This run uses the ASAP7 PDK with modified .lib files. The gates' delay, capacitance and power values were changed, so the results differ from those of the original ASAP7. The other PDK files (.lef, .gds, wire RC) are unchanged.

==> config.mk <==
export PLATFORM = asap7
export DESIGN_NAME = cursor_input_ctrl_flat
export DESIGN_NICKNAME = d
export VERILOG_FILES = /design/src/rtl/cursor_input_ctrl_if.sv /design/src/rtl/cursor_input_ctrl.sv /design/src/flat_wrapper.sv
export SDC_FILE = /design/constraint.sdc
export NUM_CORES = 1
export LEC_CHECK = 0
export BUFFER_PORTS_ARGS = -buffer_cell BUFx2_ASAP7_75t_R
export CELL_PAD_IN_SITES_DETAIL_PLACEMENT = 1
export CELL_PAD_IN_SITES_GLOBAL_PLACEMENT = 2
export CORE_MARGIN = 2.5
export CORE_UTILIZATION = 40
export CORNER = WC
export DETAILED_ROUTE_END_ITERATION = 10
export GPL_ROUTABILITY_DRIVEN = 0
export HOLD_SLACK_MARGIN = 10.0
export PLACE_DENSITY_LB_ADDON = 0.1
export SLEW_MARGIN = 20
export SYNTH_ARGS = -nofsm -noshare
export SYNTH_HDL_FRONTEND = slang
export SYNTH_SLANG_ARGS = --single-unit
export WC_NLDM_LIB_FILES = /design/modified/asap7sc7p5t_AO_RVT_SS_nldm_211120.lib /design/modified/asap7sc7p5t_INVBUF_RVT_SS_nldm_220122.lib /design/modified/asap7sc7p5t_OA_RVT_SS_nldm_211120.lib /design/modified/asap7sc7p5t_SIMPLE_RVT_SS_nldm_211120.lib /design/modified/asap7sc7p5t_SEQ_RVT_SS_nldm_220123.lib
==> constraint.sdc <==
# times in ps, capacitances in fF
create_clock -name clock -period 850 [get_ports clock]
set_input_delay 212.5 -clock clock [delete_from_list [all_inputs] [get_ports clock]]
set_output_delay 212.5 -clock clock [all_outputs]
set_load 5 [all_outputs]
==> src/rtl/cursor_input_ctrl_if.sv <==
// cursor_input_ctrl_if: datapath-side bus (coordi/strobes/busy from the controller, game_over back to it)
interface cursor_input_ctrl_if;
    logic [7:0] coordi;
    logic       change_able_read;
    logic       put;
    logic       turn_control;
    logic       busy;
    logic       game_over;
    modport master (output coordi, change_able_read, put, turn_control, busy, input game_over);
    modport slave (input coordi, change_able_read, put, turn_control, busy, output game_over);
endinterface

==> src/rtl/cursor_input_ctrl.sv <==
// cursor_input_ctrl: debounces 5 keys (clock/resetn/key_* in, bus master out) and drives cursor + put/turn strobes
module cursor_input_ctrl #(
    parameter int         DEBOUNCE_CYCLES = 500000,
    parameter logic [7:0] RESET_COORD     = 8'h77
) (
    input  logic                       clock,
    input  logic                       resetn,
    input  logic                       key_up,
    input  logic                       key_down,
    input  logic                       key_left,
    input  logic                       key_right,
    input  logic                       key_put,
    cursor_input_ctrl_if.master        bus
);
    localparam int CW = $clog2(DEBOUNCE_CYCLES);
    typedef enum logic [2:0] {IDLE, CHOICE, PUT1, PUT2, TURN, WAIT_REL} state_t;
    state_t        state, state_n;
    logic [4:0]    raw, s1, s2, lvl, lvl_q, ev;
    logic [CW-1:0] cnt [5];
    logic [3:0]    row_n, col_n;
    logic          move;
    assign raw = {key_put, key_right, key_left, key_down, key_up};
    assign ev  = lvl & ~lvl_q;
    always_ff @(posedge clock) begin
        if (!resetn) begin
            s1    <= '0;
            s2    <= '0;
            lvl   <= '0;
            lvl_q <= '0;
            for (int i = 0; i < 5; i++) cnt[i] <= '0;
        end else begin
            s1    <= raw;
            s2    <= s1;
            lvl_q <= lvl;
            for (int i = 0; i < 5; i++) begin
                if (s2[i] == lvl[i]) cnt[i] <= '0;
                else if (cnt[i] == CW'(DEBOUNCE_CYCLES - 1)) begin
                    lvl[i] <= s2[i];
                    cnt[i] <= '0;
                end else cnt[i] <= cnt[i] + CW'(1);
            end
        end
    end
    always_comb begin
        state_n = state;
        case (state)
            IDLE:     state_n = (ev[4] && !bus.game_over) ? CHOICE : IDLE;
            CHOICE:   state_n = PUT1;
            PUT1:     state_n = PUT2;
            PUT2:     state_n = TURN;
            TURN:     state_n = WAIT_REL;
            WAIT_REL: state_n = lvl[4] ? WAIT_REL : IDLE;
            default:  state_n = IDLE;
        endcase
        // moves only while staying in IDLE; a starting put swallows same-cycle moves
        move  = (state == IDLE) && (state_n == IDLE);
        row_n = bus.coordi[7:4] + ((ev[0] && !ev[1]) ? 4'hF : (ev[1] && !ev[0]) ? 4'h1 : 4'h0);
        col_n = bus.coordi[3:0] + ((ev[2] && !ev[3]) ? 4'hF : (ev[3] && !ev[2]) ? 4'h1 : 4'h0);
    end
    // strobes are decoded from the next state and registered, so they come straight off flops
    always_ff @(posedge clock) begin
        if (!resetn) begin
            state                <= IDLE;
            bus.coordi           <= RESET_COORD;
            bus.change_able_read <= 1'b0;
            bus.put              <= 1'b0;
            bus.turn_control     <= 1'b0;
            bus.busy             <= 1'b0;
        end else begin
            state                <= state_n;
            bus.coordi           <= move ? {row_n, col_n} : bus.coordi;
            bus.change_able_read <= state_n == CHOICE;
            bus.put              <= (state_n == PUT1) || (state_n == PUT2);
            bus.turn_control     <= state_n == TURN;
            bus.busy             <= state_n != IDLE;
        end
    end
endmodule

==> src/flat_wrapper.sv <==
// flat-port wrapper written by rule: the top's interface ports become plain ports
module cursor_input_ctrl_flat 
#(
    parameter int         DEBOUNCE_CYCLES = 500000,
    parameter logic [7:0] RESET_COORD     = 8'h77
)
  (clock, resetn, key_up, key_down, key_left, key_right, key_put, bus_coordi, bus_change_able_read, bus_put, bus_turn_control, bus_busy, bus_game_over);
  cursor_input_ctrl_if bus_i ();
  input  logic clock;
  input  logic resetn;
  input  logic key_up;
  input  logic key_down;
  input  logic key_left;
  input  logic key_right;
  input  logic key_put;
  output wire logic [$bits(bus_i.coordi)-1:0] bus_coordi;
  output wire logic [$bits(bus_i.change_able_read)-1:0] bus_change_able_read;
  output wire logic [$bits(bus_i.put)-1:0] bus_put;
  output wire logic [$bits(bus_i.turn_control)-1:0] bus_turn_control;
  output wire logic [$bits(bus_i.busy)-1:0] bus_busy;
  input wire logic [$bits(bus_i.game_over)-1:0] bus_game_over;
  assign bus_coordi = bus_i.coordi;
  assign bus_change_able_read = bus_i.change_able_read;
  assign bus_put = bus_i.put;
  assign bus_turn_control = bus_i.turn_control;
  assign bus_busy = bus_i.busy;
  assign bus_i.game_over = bus_game_over;
  cursor_input_ctrl #(.DEBOUNCE_CYCLES(DEBOUNCE_CYCLES), .RESET_COORD(RESET_COORD)) u_core (.clock(clock), .resetn(resetn), .key_up(key_up), .key_down(key_down), .key_left(key_left), .key_right(key_right), .key_put(key_put), .bus(bus_i));
endmodule
==> asap7_excerpts/config.mk <==
# From asap7/config.mk (excerpt)
# The design's config.mk overrides what is set with ?=.
export DONT_USE_CELLS          = *x1p*_ASAP7* *xp*_ASAP7*
export DONT_USE_CELLS          += SDF* ICG*
export MIN_ROUTING_LAYER       ?= M2
export MIN_CLK_ROUTING_LAYER   ?= M4
export MAX_ROUTING_LAYER       ?= M7
==> asap7_excerpts/tech.lef <==
# From asap7/lef/asap7_tech_1x_201209.lef (excerpt)
LAYER M1
  TYPE ROUTING ;
  DIRECTION VERTICAL ;
  PITCH 0.036 ;
  WIDTH 0.018 ;
END M1
LAYER M2
  TYPE ROUTING ;
  DIRECTION HORIZONTAL ;
  WIDTH 0.018 ;
  PITCH 0.045 0.036 ;
END M2
LAYER M3
  TYPE ROUTING ;
  DIRECTION VERTICAL ;
  PITCH 0.036 ;
  WIDTH 0.018 ;
END M3
LAYER M4
  TYPE ROUTING ;
  DIRECTION HORIZONTAL ;
  PITCH 0.048 ;
  WIDTH 0.024 ;
END M4
LAYER M5
  TYPE ROUTING ;
  DIRECTION VERTICAL ;
  PITCH 0.048 ;
  WIDTH 0.024 ;
END M5
LAYER M6
  TYPE ROUTING ;
  DIRECTION HORIZONTAL ;
  PITCH 0.064 ;
  WIDTH 0.032 ;
END M6
LAYER M7
  TYPE ROUTING ;
  DIRECTION VERTICAL ;
  PITCH 0.064 ;
  WIDTH 0.032 ;
  TYPE ROUTING ;
  DIRECTION VERTICAL ;
END M7
# From asap7/lef/asap7sc7p5t_28_R_1x_220121a.lef (excerpt)
SITE asap7sc7p5t
  CLASS CORE ;
  SIZE 0.054 BY 0.270 ;
END asap7sc7p5t
==> asap7_excerpts/setRC.tcl <==
# From asap7/setRC.tcl (excerpt)
# Resistance in kohm and capacitance in fF, per um of wire. Final timing uses extracted values instead.
set_layer_rc -layer M2 -resistance 4.62311E-02 -capacitance 1.84542E-01
set_layer_rc -layer M3 -resistance 3.63251E-02 -capacitance 1.53955E-01
set_layer_rc -layer M4 -resistance 2.03083E-02 -capacitance 1.89434E-01
set_layer_rc -layer M5 -resistance 1.93005E-02 -capacitance 1.71593E-01
set_layer_rc -layer M6 -resistance 1.18619E-02 -capacitance 1.76146E-01
set_layer_rc -layer M7 -resistance 1.25311E-02 -capacitance 1.47030E-01
set_wire_rc -signal -resistance 3.23151E-02 -capacitance 1.73323E-01
set_wire_rc -clock -resistance 5.13971E-02 -capacitance 1.44549E-01
==> asap7_excerpts/modified/cells.lib <==
/* Modified .lib (not the original ASAP7 values) */
/* Excerpt of the modified library that the flow read. It holds, for a selection of cell families,
   the type with the most instances after synthesis of run 1. Some cells of the worst setup path
   after synthesis of run 1 are included. Some of that path's arcs have their delay table, with only
   the index points near the path's slews and loads. Where several tables fit an arc's edges, the
   slowest sets its delay; tables that set no delay on this path are left out. The other tables are
   samples, cut to their first index points. All files have the units and conditions of the first.
   Other cells, attributes and tables are omitted. */
/* /design/modified/asap7sc7p5t_AO_RVT_SS_nldm_211120.lib (modified) */
library (asap7sc7p5t_AO_RVT_SS_nldm_211120) {
  delay_model : table_lookup;
  capacitive_load_unit (1,ff);
  leakage_power_unit : "1pW";
  time_unit : "1ps";
  voltage_unit : "1V";
  input_threshold_pct_fall : 50;
  input_threshold_pct_rise : 50;
  nom_voltage : 0.63;
  output_threshold_pct_fall : 50;
  output_threshold_pct_rise : 50;
  slew_lower_threshold_pct_fall : 10;
  slew_lower_threshold_pct_rise : 10;
  slew_upper_threshold_pct_fall : 90;
  slew_upper_threshold_pct_rise : 90;
  lu_table_template (delay_template_7x7_x1) {
    variable_1 : input_net_transition;
    variable_2 : total_output_net_capacitance;
  }
  cell (AO21x1_ASAP7_75t_R) {
    area : 0.08748;
    leakage_power () {
      value : 686.095;
    }
    pin (Y) {
      direction : output;
      function : "(A1 * A2) + (B)";
      timing () {
        related_pin : "A1";
        timing_sense : positive_unate;
        timing_type : combinational;
        cell_rise (delay_template_7x7_x1) {
          index_1 ("5, 10, 20");
          index_2 ("0.72, 1.44");
          values ( \
            "32.8707, 39.8654", \
            "34.5528, 41.5517", \
            "37.8062, 44.7594" \
          );
        }
      }
    }
    pin (A1) {
      direction : input;
      capacitance : 0.535086;
    }
    pin (A2) {
      direction : input;
      capacitance : 0.549382;
    }
    pin (B) {
      direction : input;
      capacitance : 0.550307;
    }
  }
}
/* /design/modified/asap7sc7p5t_INVBUF_RVT_SS_nldm_220122.lib (modified) */
library (asap7sc7p5t_INVBUF_RVT_SS_nldm_211120) {
  lu_table_template (delay_template_7x7_x1) {
    variable_1 : input_net_transition;
    variable_2 : total_output_net_capacitance;
  }
  cell (BUFx2_ASAP7_75t_R) {
    area : 0.0729;
    leakage_power () {
      value : 1169.26;
    }
    pin (Y) {
      direction : output;
      function : "A";
    }
    pin (A) {
      direction : input;
      capacitance : 0.57741;
    }
  }
  cell (BUFx3_ASAP7_75t_R) {
    area : 0.08748;
    pin (Y) {
      direction : output;
      function : "A";
      timing () {
        related_pin : "A";
        timing_sense : positive_unate;
        timing_type : combinational;
        cell_fall (delay_template_7x7_x1) {
          index_1 ("10, 20, 40");
          index_2 ("1.44, 2.88, 5.76, 11.52");
          values ( \
            "30.9254, 34.8876, 41.4868, 53.1779", \
            "35.2011, 39.1673, 45.7826, 57.4834", \
            "43.3359, 47.2719, 53.9121, 65.6081" \
          );
        }
      }
    }
    pin (A) {
      direction : input;
      capacitance : 0.669986;
    }
  }
  cell (INVx1_ASAP7_75t_R) {
    area : 0.04374;
    leakage_power () {
      value : 318.221;
    }
    pin (Y) {
      direction : output;
      function : "!A";
      timing () {
        related_pin : "A";
        timing_sense : negative_unate;
        timing_type : combinational;
        cell_rise (delay_template_7x7_x1) {
          index_1 ("5, 10, 20");
          index_2 ("0.72, 1.44");
          values ( \
            "9.53859, 14.0384", \
            "11.2373, 15.7681", \
            "14.6016, 19.2276" \
          );
        }
      }
    }
    pin (A) {
      direction : input;
      capacitance : 0.607704;
    }
  }
}
/* /design/modified/asap7sc7p5t_OA_RVT_SS_nldm_211120.lib (modified) */
library (asap7sc7p5t_OA_RVT_SS_nldm_211120) {
  lu_table_template (delay_template_7x7_x1) {
    variable_1 : input_net_transition;
    variable_2 : total_output_net_capacitance;
  }
  cell (OAI21x1_ASAP7_75t_R) {
    area : 0.11664;
    leakage_power () {
      value : 820.96;
    }
    pin (Y) {
      direction : output;
      function : "(!A1 * !A2) + (!B)";
      timing () {
        related_pin : "A1";
        timing_sense : negative_unate;
        timing_type : combinational;
        cell_rise (delay_template_7x7_x1) {
          index_1 ("5, 10");
          index_2 ("0.72, 1.44, 2.88");
          values ( \
            "20.0991, 26.3184, 38.5661", \
            "21.9755, 28.1653, 40.501" \
          );
        }
      }
    }
    pin (A1) {
      direction : input;
      capacitance : 1.07965;
    }
    pin (A2) {
      direction : input;
      capacitance : 0.918085;
    }
    pin (B) {
      direction : input;
      capacitance : 1.22594;
    }
  }
}
/* /design/modified/asap7sc7p5t_SIMPLE_RVT_SS_nldm_211120.lib (modified) */
library (asap7sc7p5t_SIMPLE_RVT_SS_nldm_211120) {
  lu_table_template (delay_template_7x7_x1) {
    variable_1 : input_net_transition;
    variable_2 : total_output_net_capacitance;
  }
  power_lut_template (power_template_7x7_x1) {
    variable_1 : input_transition_time;
    variable_2 : total_output_net_capacitance;
  }
  cell (AND2x4_ASAP7_75t_R) {
    area : 0.1458;
    pin (Y) {
      direction : output;
      function : "(A * B)";
      timing () {
        related_pin : "B";
        timing_sense : positive_unate;
        timing_type : combinational;
        cell_rise (delay_template_7x7_x1) {
          index_1 ("10, 20, 40");
          index_2 ("2.88, 5.76, 11.52");
          values ( \
            "28.371, 33.9928, 43.9533", \
            "31.7077, 37.3114, 47.2811", \
            "37.8685, 43.4613, 53.421" \
          );
        }
      }
    }
    pin (A) {
      direction : input;
      capacitance : 0.9147;
    }
    pin (B) {
      direction : input;
      capacitance : 0.878278;
    }
  }
  cell (AND3x1_ASAP7_75t_R) {
    area : 0.08748;
    leakage_power () {
      value : 708.666;
    }
    pin (Y) {
      direction : output;
      function : "(A * B * C)";
      internal_power () {
        related_pin : "C";
        rise_power (power_template_7x7_x1) {
          index_1 ("5, 10, 20");
          index_2 ("0.72, 1.44");
          values ( \
            "0.108233, 0.112255", \
            "0.10565, 0.109583", \
            "0.102052, 0.105736" \
          );
        }
      }
    }
    pin (A) {
      direction : input;
      capacitance : 0.526721;
    }
    pin (B) {
      direction : input;
      capacitance : 0.490688;
    }
    pin (C) {
      direction : input;
      capacitance : 0.489929;
    }
  }
  cell (FAx1_ASAP7_75t_R) {
    area : 0.20412;
    leakage_power () {
      value : 1638.22;
    }
    pin (CON) {
      direction : output;
      function : "(!A * !B) + (!A * !CI) + (!B * !CI)";
      timing () {
        related_pin : "A";
        timing_sense : negative_unate;
        timing_type : combinational;
        cell_rise (delay_template_7x7_x1) {
          index_1 ("5, 10");
          index_2 ("0.72, 1.44");
          values ( \
            "32.7972, 43.2894", \
            "34.713, 45.2373" \
          );
        }
      }
    }
    pin (SN) {
      direction : output;
      function : "(A * B * !CI) + (A * !B * CI) + (!A * B * CI) + (!A * !B * !CI)";
    }
    pin (A) {
      direction : input;
      capacitance : 2.30355;
    }
    pin (B) {
      direction : input;
      capacitance : 2.52048;
    }
    pin (CI) {
      direction : input;
      capacitance : 1.91266;
    }
  }
  cell (NAND2x1_ASAP7_75t_R) {
    area : 0.08748;
    leakage_power () {
      value : 407.96;
    }
    pin (Y) {
      direction : output;
      function : "(!A) + (!B)";
      timing () {
        related_pin : "A";
        timing_sense : negative_unate;
        timing_type : combinational;
        cell_rise (delay_template_7x7_x1) {
          index_1 ("5, 10, 20");
          index_2 ("0.72, 1.44, 2.88");
          values ( \
            "16.1529, 21.2748, 31.3027", \
            "17.9272, 23.0931, 33.1626", \
            "21.7448, 26.8793, 36.9491" \
          );
        }
      }
      internal_power () {
        related_pin : "B";
        rise_power (power_template_7x7_x1) {
          index_1 ("5, 10");
          index_2 ("0.72, 1.44");
          values ( \
            "0.190446, 0.196403", \
            "0.182624, 0.190083" \
          );
        }
      }
    }
    pin (A) {
      direction : input;
      capacitance : 0.887903;
    }
    pin (B) {
      direction : input;
      capacitance : 0.887466;
    }
  }
  cell (NOR2x1_ASAP7_75t_R) {
    area : 0.08748;
    leakage_power () {
      value : 662.74;
    }
    pin (Y) {
      direction : output;
      function : "(!A * !B)";
      timing () {
        related_pin : "A";
        timing_sense : negative_unate;
        timing_type : combinational;
        cell_rise (delay_template_7x7_x1) {
          index_1 ("5, 10, 20");
          index_2 ("0.72, 1.44");
          values ( \
            "21.0565, 28.0781", \
            "23.521, 30.5947", \
            "27.7873, 34.9139" \
          );
        }
      }
    }
    pin (A) {
      direction : input;
      capacitance : 0.921401;
    }
    pin (B) {
      direction : input;
      capacitance : 0.936541;
    }
  }
  cell (OR3x1_ASAP7_75t_R) {
    area : 0.08748;
    leakage_power () {
      value : 516.748;
    }
    pin (Y) {
      direction : output;
      function : "(A) + (B) + (C)";
    }
    pin (A) {
      direction : input;
      capacitance : 0.52172;
    }
    pin (B) {
      direction : input;
      capacitance : 0.485358;
    }
    pin (C) {
      direction : input;
      capacitance : 0.485853;
    }
  }
  cell (OR4x1_ASAP7_75t_R) {
    area : 0.10206;
    pin (Y) {
      direction : output;
      function : "(A) + (B) + (C) + (D)";
      timing () {
        related_pin : "C";
        timing_sense : positive_unate;
        timing_type : combinational;
        cell_fall (delay_template_7x7_x1) {
          index_1 ("20, 40");
          index_2 ("0.72, 1.44");
          values ( \
            "55.1786, 61.1071", \
            "58.4283, 64.3522" \
          );
        }
      }
      timing () {
        related_pin : "D";
        timing_sense : positive_unate;
        timing_type : combinational;
        cell_fall (delay_template_7x7_x1) {
          index_1 ("10, 20, 40");
          index_2 ("0.72, 1.44, 2.88, 5.76");
          values ( \
            "54.4355, 60.3666, 69.8589, 85.5791", \
            "56.1227, 62.0615, 71.5509, 87.2678", \
            "59.1183, 65.0641, 74.546, 90.2624" \
          );
        }
      }
    }
    pin (A) {
      direction : input;
      capacitance : 0.526289;
    }
    pin (B) {
      direction : input;
      capacitance : 0.484386;
    }
    pin (C) {
      direction : input;
      capacitance : 0.48056;
    }
    pin (D) {
      direction : input;
      capacitance : 0.498699;
    }
  }
  cell (OR5x1_ASAP7_75t_R) {
    area : 0.11664;
    pin (Y) {
      direction : output;
      function : "(A) + (B) + (C) + (D) + (E)";
      timing () {
        related_pin : "A";
        timing_sense : positive_unate;
        timing_type : combinational;
        cell_fall (delay_template_7x7_x1) {
          index_1 ("20, 40, 80, 160");
          index_2 ("0.72, 1.44");
          values ( \
            "57.1613, 63.8188", \
            "61.1014, 67.7425", \
            "70.2601, 76.9219", \
            "83.5176, 90.2502" \
          );
        }
      }
    }
    pin (A) {
      direction : input;
      capacitance : 0.458905;
    }
    pin (B) {
      direction : input;
      capacitance : 0.413002;
    }
    pin (C) {
      direction : input;
      capacitance : 0.411534;
    }
    pin (D) {
      direction : input;
      capacitance : 0.41275;
    }
    pin (E) {
      direction : input;
      capacitance : 0.448086;
    }
  }
  cell (XOR2x2_ASAP7_75t_R) {
    area : 0.16038;
    leakage_power () {
      value : 1843.26;
    }
    pin (Y) {
      direction : output;
      function : "(A * !B) + (!A * B)";
      timing () {
        related_pin : "B";
        timing_sense : negative_unate;
        timing_type : combinational;
        when : "A";
        cell_rise (delay_template_7x7_x1) {
          index_1 ("20, 40, 80");
          index_2 ("1.44, 2.88");
          values ( \
            "68.2134, 75.8717", \
            "76.7146, 84.3519", \
            "89.3926, 97.0107" \
          );
        }
      }
    }
    pin (A) {
      direction : input;
      capacitance : 0.974343;
    }
    pin (B) {
      direction : input;
      capacitance : 1.03633;
    }
  }
}
/* /design/modified/asap7sc7p5t_SEQ_RVT_SS_nldm_220123.lib (modified) */
library (asap7sc7p5t_SEQ_RVT_SS_nldm_220123) {
  lu_table_template (delay_template_7x7) {
    variable_1 : input_net_transition;
    variable_2 : total_output_net_capacitance;
  }
  power_lut_template (passive_power_template_7x1) {
    variable_1 : input_transition_time;
  }
  cell (DFFHQNx1_ASAP7_75t_R) {
    area : 0.2916;
    leakage_power () {
      value : 1637.08;
    }
    pin (QN) {
      direction : output;
      function : "IQN";
      timing () {
        related_pin : "CLK";
        timing_sense : non_unate;
        timing_type : rising_edge;
        cell_fall (delay_template_7x7) {
          index_1 ("5, 10");
          index_2 ("1.44, 2.88, 5.76");
          values ( \
            "83.4316, 97.5558, 118.119", \
            "85.3849, 99.5232, 120.092" \
          );
        }
      }
    }
    pin (CLK) {
      direction : input;
      capacitance : 0.527033;
      internal_power () {
        when : "(!D * !QN)";
        fall_power (passive_power_template_7x1) {
          index_1 ("5, 10, 20");
          values ( \
            "0.649875, 0.646847, 0.640947" \
          );
        }
      }
    }
    pin (D) {
      direction : input;
      capacitance : 0.619177;
    }
    ff (IQN,IQNN) {
      clocked_on : "CLK";
      next_state : "!D";
    }
  }
}
Results with the modified .lib:
==> Cells and area after synthesis of run 1, for the excerpt's cell types <==
{ "synth_cells_by_type": {"columns": ["cell", "count", "area_um2"], "rows": [
  ["DFFHQNx1", 129, 37.616],
  ["AND3x1", 78, 6.823],
  ["NAND2x1", 75, 6.561],
  ["INVx1", 46, 2.012],
  ["OR3x1", 44, 3.849],
  ["OAI21x1", 20, 2.333],
  ["XOR2x2", 18, 2.887],
  ["OR4x1", 18, 1.837],
  ["OR5x1", 14, 1.633],
  ["NOR2x1", 13, 1.137],
  ["BUFx2", 12, 0.875],
  ["AO21x1", 8, 0.700],
  ["BUFx3", 5, 0.437],
  ["FAx1", 2, 0.408],
  ["AND2x4", 1, 0.146],
  ["other types (19)", 116, 12.160],
  ["total", 599, 81.415]
]} }

==> Worst setup path after synthesis of run 1, arc by arc <==
Ideal clock, no wire load.
{ "synth_launch": {"path_type": "reg-to-reg", "launch_clock_arrival_ps": 0.0} }
{ "synth_arcs": {"columns": ["cell", "arc", "edge_in_out", "input_transition_ps", "fanout", "load_fF", "cell_delay_ps"], "rows": [
  ["DFFHQNx1", "CLK to QN", "rise to fall", 0.0, 5, 3.44, 99.6],
  ["OR5x1", "A to Y", "fall to fall", 65.0, 1, 0.67, 66.4],
  ["BUFx3", "A to Y", "fall to fall", 24.5, 8, 4.38, 44.4],
  ["OR4x1", "C to Y", "fall to fall", 25.9, 1, 0.67, 55.7],
  ["BUFx3", "A to Y", "fall to fall", 21.1, 9, 4.73, 43.8],
  ["OR4x1", "D to Y", "fall to fall", 27.1, 3, 2.43, 69.6],
  ["XOR2x2", "B to Y", "fall to rise", 38.0, 1, 0.88, 72.9],
  ["AND2x4", "B to Y", "rise to rise", 22.0, 1, 0.62, 27.9]
]} }
{ "synth_path_end": {"t_arrival_ps": 480.4, "required_ps": 820.0, "path_slack_ps": 339.6} }

Results with the modified .lib:
==> results.yml, run 1 <==
sta:
  hold_violations: 0
  tightest_slew_ps: 216.0
  period_share: 0.6985
  setup_violations: 0
  finalMaxSlewViolations: 0
  period_needed_ps: 593.7
  fmaxAchievable_ghz: 1.684
  hold_slack_ps: 82.18
  finalSetupTns_ps: 0
  rsz0062_at_grt: "false"
  clock_skew_ps: 9.663
  setup_slack_ps: 256.3
  maxSlewHeadroom: 0.3250
clock_network:
  cts_tree: "built"
  clock_latency_ps: 154
  post_cts_resized: 0
  cts_buffer_depth: 2
  cts_num_sinks: 129
  h-tree-depth: 4
  cts_setup_buffers: 0
  cts_inserted_buffers: 17
  cts_hold_buf: 0
  clk_pin_slew_ps: 28
  cts-root-buf: "BUFx4"
run_status:
  outcome: "finished, final reports clean"
setup_path:
  cp_max_fo: 6
  worstPathRequired_ps: 638
  endpoint_kind: "primary output"
  cp.arrival_ps: 381
  worstSetupPathType: "reg -> out"
  critPathLaunchType: "register"
  r2r_slack_ps: 309
detailed_routing:
  via_per_inst: 6.588
  dr_wl_m3_um: 672
  vias: 4855
  routed.top_layer: "M5"
  routedWlPerCell_um: 1.771
  wl_m2_um: 559
  drtIter0Drc: 127
  drc: 0
  totalWireLength_um: 1305
  m4_length_um: 47
  firstDrtPassIters: 3
  ant_nets: 0
finish:
  regArea_um2: 37.62
  drive_above_1_share: 0.2638
  num_antenna_cells: 0
  multiInputGateArea_um2: 40.18
  stdcell_area_um2: 90.28
  final.fill_count: 1209
  fin_util: 0.4528
  finalNetCount: 630
  layout.cells.non_filler: 737
  syn2layout_area_growth_pct: 10.89
floorplan:
  fp.coreArea_um2: 199.4
  rows: 52
  die_area_um2: 371.2
  ios: 20
  die_y_um: 19.27
  fp.dieW_um: 19.27
  start_util: 0.4083
placed_design:
  dpl_cell_area_um2: 84.40
  place_inst: 705
  place_ws_ps: 248.8
  io_buffer_count: 19
  dp_hpwl_um: 937.1
grt:
  grt_start_max_net_pins: 32
  overflow: 0
  grt_use_total: 0.04412
  first_global_vias: 4949
  grt_pass1_wl_um: 2176
yosys:
  avgSynthCellArea_um2: 0.1359
  ys.flop_type: "DFFHQNx1"
  synth_warnings: 1
  synth_seq_cells: 129
  ys_types: 34
  syn-num-nets: 609
  synthArstFlopShare: 0
  synthCells: 599
  seq_area_frac_synth: 0.4620
  syn_area_um2: 81.42
pwr:
  finalPower_mw: 0.4109
  ir_drop_mv: 1.738
  p_leak_nw: 579.1
  power_density_mw_per_mm2: 4551
job:
  maxCapViolCount: 0
hold_path:
  hold_path.class: "reg -> reg"
[cell usage after synthesis (2+ instances only)]
cell | n | area share
OA211x2 | 11 | 0.016
OR4x1 | 18 | 0.023
OR5x1 | 14 | 0.020
XOR2x2 | 18 | 0.035
XNOR2x1 | 2 | 0.0043
XNOR2x2 | 7 | 0.014
AND3x1 | 78 | 0.084
BUFx6f | 2 | 0.0036
NOR2x1 | 13 | 0.014
AO21x1 | 8 | 0.0086
OR2x2 | 29 | 0.031
AND4x1 | 11 | 0.014
AOI22x1 | 2 | 0.0036
OR2x4 | 3 | 0.0043
OAI21x1 | 20 | 0.029
INVx1 | 46 | 0.025
FAx1 | 2 | 0.0050
BUFx2 | 12 | 0.011
AND2x2 | 36 | 0.039
OR3x1 | 44 | 0.047
OA21x2 | 4 | 0.0050
BUFx3 | 5 | 0.0054
DFFHQNx1 | 129 | 0.46
NAND2x1 | 75 | 0.081
[path summary, 6_finish.rpt]
check / startpoint / end / depth (start not counted)
max: u_core.state[1]$_SDFF_PN0_ / bus_put / 2
min: u_core.s1[1]$_SDFF_PN0_ / u_core.s2[1]$_SDFF_PN0_ / 1
max reg2reg: u_core.cnt[1][1]$_SDFF_PN0_ / u_core.cnt[1][14]$_SDFF_PN0_ / 5
min reg2reg: u_core.s1[1]$_SDFF_PN0_ / u_core.s2[1]$_SDFF_PN0_ / 1
[layout make-up]
cell class / count / share of cell area
clock buffers: 27 / 0.06040
clock inverters: 5 / 0.004683
inverters: 46 / 0.02229
multi-input cells: 405 / 0.4451
flip-flops and latches: 129 / 0.4167
well taps: 104 / 0.03359
repair buffers: 21 / 0.01728
[report_power, final]
group / internal [mW] / switching (mW) / leakage [nW]
registers: 0.204 / 0.000548 / 172
clock network: 0.137 / 0.0647 / 72.2
logic: 0.00213 / 0.00203 / 335
[sequential cells by signal, indices dropped and copies added, names as in the netlist]
register	count
u_core.bus.turn_control	1
u_core.bus.busy	1
u_core.s1	5
u_core.lvl_q	5
u_core.state	3
u_core.bus.coordi	8
u_core.lvl	5
u_core.bus.change_able_read	1
u_core.s2	5
u_core.cnt	95
[metal layers]
layer / GRT usage / vias to the layer above
M5: 0.01469 / 0
M1: - / 2072
M4: 0.01547 / 26
M3: 0.09082 / 79
M2: 0.09300 / 2678
M6: 0 / 0
M7: 0 / -
[worst max-delay path, cell delays in order (launching register included)]
cell      delay (ps)
DFFHQNx1         122
INVx1             43
BUFx2             62
[kinds of logic (layout without fill, tap and decap cells)]
logic type / Yosys count / after routing / share of synthesized area
AO/OA/AOI/OAI: 47 / 47 / 0.06572
XOR/XNOR: 27 / 27 / 0.05355
adder cells (fa/ha/maj): 2 / 2 / 0.005014
buffers and inverters: 65 / 99 / 0.04441
flip-flops: 129 / 129 / 0.4620
AND/OR/NAND/NOR: 329 / 329 / 0.3693
[cells in the final DEF, fill, tap and decap left out, drive strengths merged]
cell	instances
DFFHQN	129
AND3	79
NAND2	75
INV	51
BUF	48
OR3	44
AND2	37
OR2	32
OAI21	20
OR4	19
XOR2	18
OR5	14
NOR2	14
AND4	12
OA211	11
XNOR2	9
AO21	8
OA21	4
AOI22	2
FA	2
OA31	1
NAND3	1
AOI21	1
AND5	1
NOR3	1
Power figures use the tool's default switching activity.
==> run 2, diff against run 1 <==
==> constraint.sdc (replaced) <==
# times in ps, capacitances in fF
create_clock -name clock -period 580 [get_ports clock]
set_input_delay 145 -clock clock [delete_from_list [all_inputs] [get_ports clock]]
set_output_delay 145 -clock clock [all_outputs]
set_load 5 [all_outputs]
Results with the modified .lib:
==> results.yml, run 2 (synthesis results as in run 1) <==
placed_design:
  dp_hpwl_um: 960.8
  dpl_cell_area_um2: 84.70
  io_buffer_count: 19
setup_path:
  cp_max_fo: 6
  endpoint_kind: "primary output"
  cp.arrival_ps: 381
  worstPathRequired_ps: 435
  slowest_stage: "DFFHQNx1"
  path_cells: "INVx1 -> BUFx2"
  worstSetupPathType: "reg -> out"
  max_stage_delay_ps: 121
  critPathLaunchType: "register"
detailed_routing:
  drtIter0Drc: 122
  totalWireLength_um: 1303
  routedWlPerCell_um: 1.761
  via_per_inst: 6.512
  vias: 4819
  firstDrtPassIters: 3
  ant_nets: 0
  drc: 0
finish:
  fin_util: 0.4479
  syn2layout_area_growth_pct: 9.688
  stdcell_area_um2: 89.30
  final_cell_mix: "129 x DFFHQNx1, 78 x AND3x1, 75 x NAND2x1, 46 x INVx1, 44 x OR3x1"
  finalNetCount: 634
  drive_above_1_share: 0.2673
  final_common_cell: "DFFHQNx1"
  largest_register_ffs: 95
  num_antenna_cells: 0
  largest-register: "u_core.cnt"
  reg_top3: "u_core.cnt x95, u_core.bus.coordi x8"
hold_path:
  hold_path.class: "in -> reg"
sta:
  finalMaxSlewViolations: 0
  period_needed_ps: 526.2
  rsz0062_at_grt: "false"
  hold_violations: 0
  clock_skew_ps: 10.67
  setup_violations: 0
  tightest_slew_ps: 228.5
  finalSetupTns_ps: 0
  maxSlewHeadroom: 0.2859
  period_share: 0.9073
  fmaxAchievable_ghz: 1.900
clock_network:
  cts_setup_buffers: 0
  cts_hold_buf: 0
  cts_tree: "built"
  cts_inserted_buffers: 17
  cts_num_sinks: 129
  cts_buffer_depth: 2
  post_cts_resized: 0
  clock_latency_ps: 155
  h-tree-depth: 4
  cts-root-buf: "BUFx4"
  clk_pin_slew_ps: 29
floorplan:
  fp.coreArea_um2: 199.4
  fp.dieW_um: 19.27
  die_y_um: 19.27
  rows: 52
  ios: 20
  die_area_um2: 371.2
  start_util: 0.4083
pwr:
  ir_drop_mv: 2.312
  power_density_mw_per_mm2: 6078
  p_leak_nw: 562.8
job:
  maxCapViolCount: 0
grt:
  grt_use_total: 0.04435
  grt_start_max_net_pins: 19
  grt_pass1_wl_um: 2194
  overflow: 0
  first_global_vias: 4936
run_status:
  outcome: "finished, final reports clean"
-- run 2: cell count changes in the layout (fill, tap and decap cells not counted) --
cell    before  now
INVx6        0    2
INVx3        1    2
BUFx4f       6    1
BUFx2       20   26
BUFx24       3    0
INVx4        4    6
-- run 2: routing by layer --
metal	wire, um	track usage	vias up	share of wire
M1	-	-	2079	-
M6	0	0	0	0
M3	669	0.09203	88	0.51
M4	56	0.01865	29	0.043
M5	23	0.01263	0	0.018
M2	553	0.09176	2623	0.42
M7	0	0	-	0
-- run 2: worst paths after layout --
kind,start,end,slack (ps),cells after the start
worst max-delay path,u_core.state[1]$_SDFF_PN0_,bus_put,54,2
worst min register to register,u_core.s1[4]$_SDFF_PN0_,u_core.s2[4]$_SDFF_PN0_,82,1
worst max register to register,u_core.cnt[0][0]$_SDFF_PN0_,u_core.cnt[0][15]$_SDFF_PN0_,68,5
worst min-delay path,key_left,u_core.s1[2]$_SDFF_PN0_,21,2
-- run 2: power by group --
part | leakage [nW] | switching, mW | internal, mW | total, mW
clock network | 52.7 | 0.0960 | 0.140 | 0.236
logic | 338 | 0.00298 | 0.00321 | 0.00652
registers | 172 | 0.000805 | 0.299 | 0.300
total | 563 | 0.0998 | 0.442 | 0.543
-- run 2: cell type report --
cell class              instances  area, um2
fillers                      1197      110.1
repair buffers                 25      1.852
flip-flops and latches        129      37.62
inverters                      46      2.012
clock inverters                10     0.9040
multi-input cells             405      40.18
clock buffers                  21      3.703
well taps                     104      3.033
-- run 2: worst max-delay path, delay by kind of cell, from the launching register on --
family | cells | cell delay, ps
buffers and inverters | 2 | 104
DFF | 1 | 121
-- run 2: stage by stage --
stage | setup WS (ps) | hold slack [ps] | power, mW | instances
2_1_floorplan | 69.64 | 87.57 | 0.3165 | 599
3_3_place_gp | 78.10 | 87.63 | 0.3178 | 709
3_5_place_dp | 69.86 | 88.44 | 0.3179 | 709
4_1_cts | 48.28 | 17.07 | 0.5474 | 740
5_1_grt | 33.19 | 10.47 | 0.5550 | 740
6_report | 53.77 | 21.16 | 0.5428 | 740
==> run 3, diff against run 2 <==
==> constraint.sdc (replaced) <==
# times in ps, capacitances in fF
create_clock -name clock -period 580 [get_ports clock]
set_input_delay 29 -clock clock [delete_from_list [all_inputs] [get_ports clock]]
set_output_delay 29 -clock clock [all_outputs]
set_load 5 [all_outputs]
Results with the modified .lib:
==> results.yml, run 3 (synthesis results as in run 1) <==
setup_path:
  cp_max_fo: 9
  endpoint_kind: "register"
  crit_start: "u_core.cnt[0][0]$_SDFF_PN0_"
  cp.arrival_ps: 639
  regToRegStartpoint: "u_core.cnt[0][0]$_SDFF_PN0_"
  critPathLaunchType: "register"
  worstPathRequired_ps: 710
  worstSetupPathType: "reg -> reg"
detailed_routing:
  drc: 0
  totalWireLength_um: 1324
  via_per_inst: 6.453
  routedWlPerCell_um: 1.735
  vias: 4924
  firstDrtPassIters: 4
  ant_nets: 0
  drtIter0Drc: 103
pwr:
  power_density_mw_per_mm2: 5974
  p_leak_nw: 577.4
  finalPower_mw: 0.5431
  ir_drop_mv: 2.007
floorplan:
  start_util: 0.4083
  fp.dieW_um: 19.27
  ios: 20
  rows: 52
  die_y_um: 19.27
  die_area_um2: 371.2
  fp.coreArea_um2: 199.4
finish:
  final_cell_mix: "129 x DFFHQNx1, 78 x AND3x1, 75 x NAND2x1, 52 x BUFx2, 46 x INVx1"
  final.fill_count: 1242
  final_common_cell: "DFFHQNx1"
  num_antenna_cells: 0
  reg_top3: "u_core.cnt x95, u_core.bus.coordi x8"
  syn2layout_area_growth_pct: 11.68
  finalNetCount: 658
  largest_register_ffs: 95
  largest-register: "u_core.cnt"
  drive_above_1_share: 0.2929
grt:
  top_usage_layer: "M2"
  grt_use_m4: 0.01833
  overflow: 0
  grt_pass1_wl_um: 2242
  grt_use_total: 0.04525
  use_m2: 0.09679
  grt_start_max_net_pins: 19
  first_global_vias: 5100
  use_m3: 0.09179
clock_network:
  cts-root-buf: "BUFx4"
  cts_setup_buffers: 0
  clk_pin_slew_ps: 28
  cts_tree: "built"
  h-tree-depth: 4
  cts_inserted_buffers: 17
  clock_latency_ps: 155
  post_cts_resized: 0
  cts_buffer_depth: 2
  cts_num_sinks: 129
hold_path:
  hold_path.class: "in -> reg"
  min-delay-start: "resetn"
placed_design:
  io_buffer_count: 19
  dp_hpwl_um: 947.7
sta:
  rsz0062_at_grt: "false"
  period_needed_ps: 509.0
  maxSlewHeadroom: 0.2843
  tightest_slew_ps: 229.0
  hold_violations: 0
  clock_skew_ps: 10.13
  period_share: 0.8776
  finalSetupTns_ps: 0
  setup_violations: 0
  fmaxAchievable_ghz: 1.965
  finalMaxSlewViolations: 0
run_status:
  outcome: "finished, final reports clean"
job:
  maxCapViolCount: 0
-- run 3: changes by cell type in the layout (fill, tap and decap cells not counted), sizes merged --
cell,previous run,this run
INV,56,52
BUF,46,73
-- run 3: what timing repair did --
action,CTS,global route
setup endpoints to repair,0,0
hold endpoints to repair,22,0
hold buffers,24,0
-- run 3: final timing paths --
check,to,slack (ps),depth (start not counted)
worst min-delay path,u_core.cnt[4][3]$_SDFF_PN0_,22,4
worst max register to register,u_core.cnt[0][15]$_SDFF_PN0_,71,5
worst max-delay path,u_core.cnt[0][15]$_SDFF_PN0_,71,5
worst min register to register,u_core.s2[3]$_SDFF_PN0_,79,1
-- run 3: worst max-delay path, cell delays in order (launching register included) --
cell,delay (ps)
DFFHQNx1,112
OR5x1,98
OR4x1,94
OR4x1,78
XOR2x2,75
AND2x4,28
-- run 3: metrics by stage --
step                setup slack, ps  utilization  hold slack, ps  area [um2]  instances
floorplan                     69.64            -           37.85       81.41        599
global placement              80.06       0.4247           68.26       84.68        709
detailed placement            72.72       0.4247           68.38       84.68        709
CTS                           70.33       0.4560           12.43       90.92        763
global route                  54.95       0.4560           14.75       90.92        763
finish                        70.99       0.4560           22.05       90.92        763
-- run 3: where the power goes --
group / internal, mW / switching, mW
combinational: 0.00521 / 0.00364
clock: 0.144 / 0.0893
sequential: 0.299 / 0.000804
-- run 3: routing by layer --
metal	part of all wire	wire (um)
M7	0	0
M6	0	0
M5	0.016	21
M4	0.042	55
M3	0.50	663
M2	0.44	583
-- run 3: area by class of cell --
class	instances	area, um2	area share
clock inverters	6	0.4811	0.005292
flip-flops and latches	129	37.62	0.4137
clock buffers	24	4.010	0.04410
inverters	46	2.012	0.02213
repair buffers	49	3.587	0.03945
well taps	104	3.033	0.03335
multi-input cells	405	40.18	0.4420
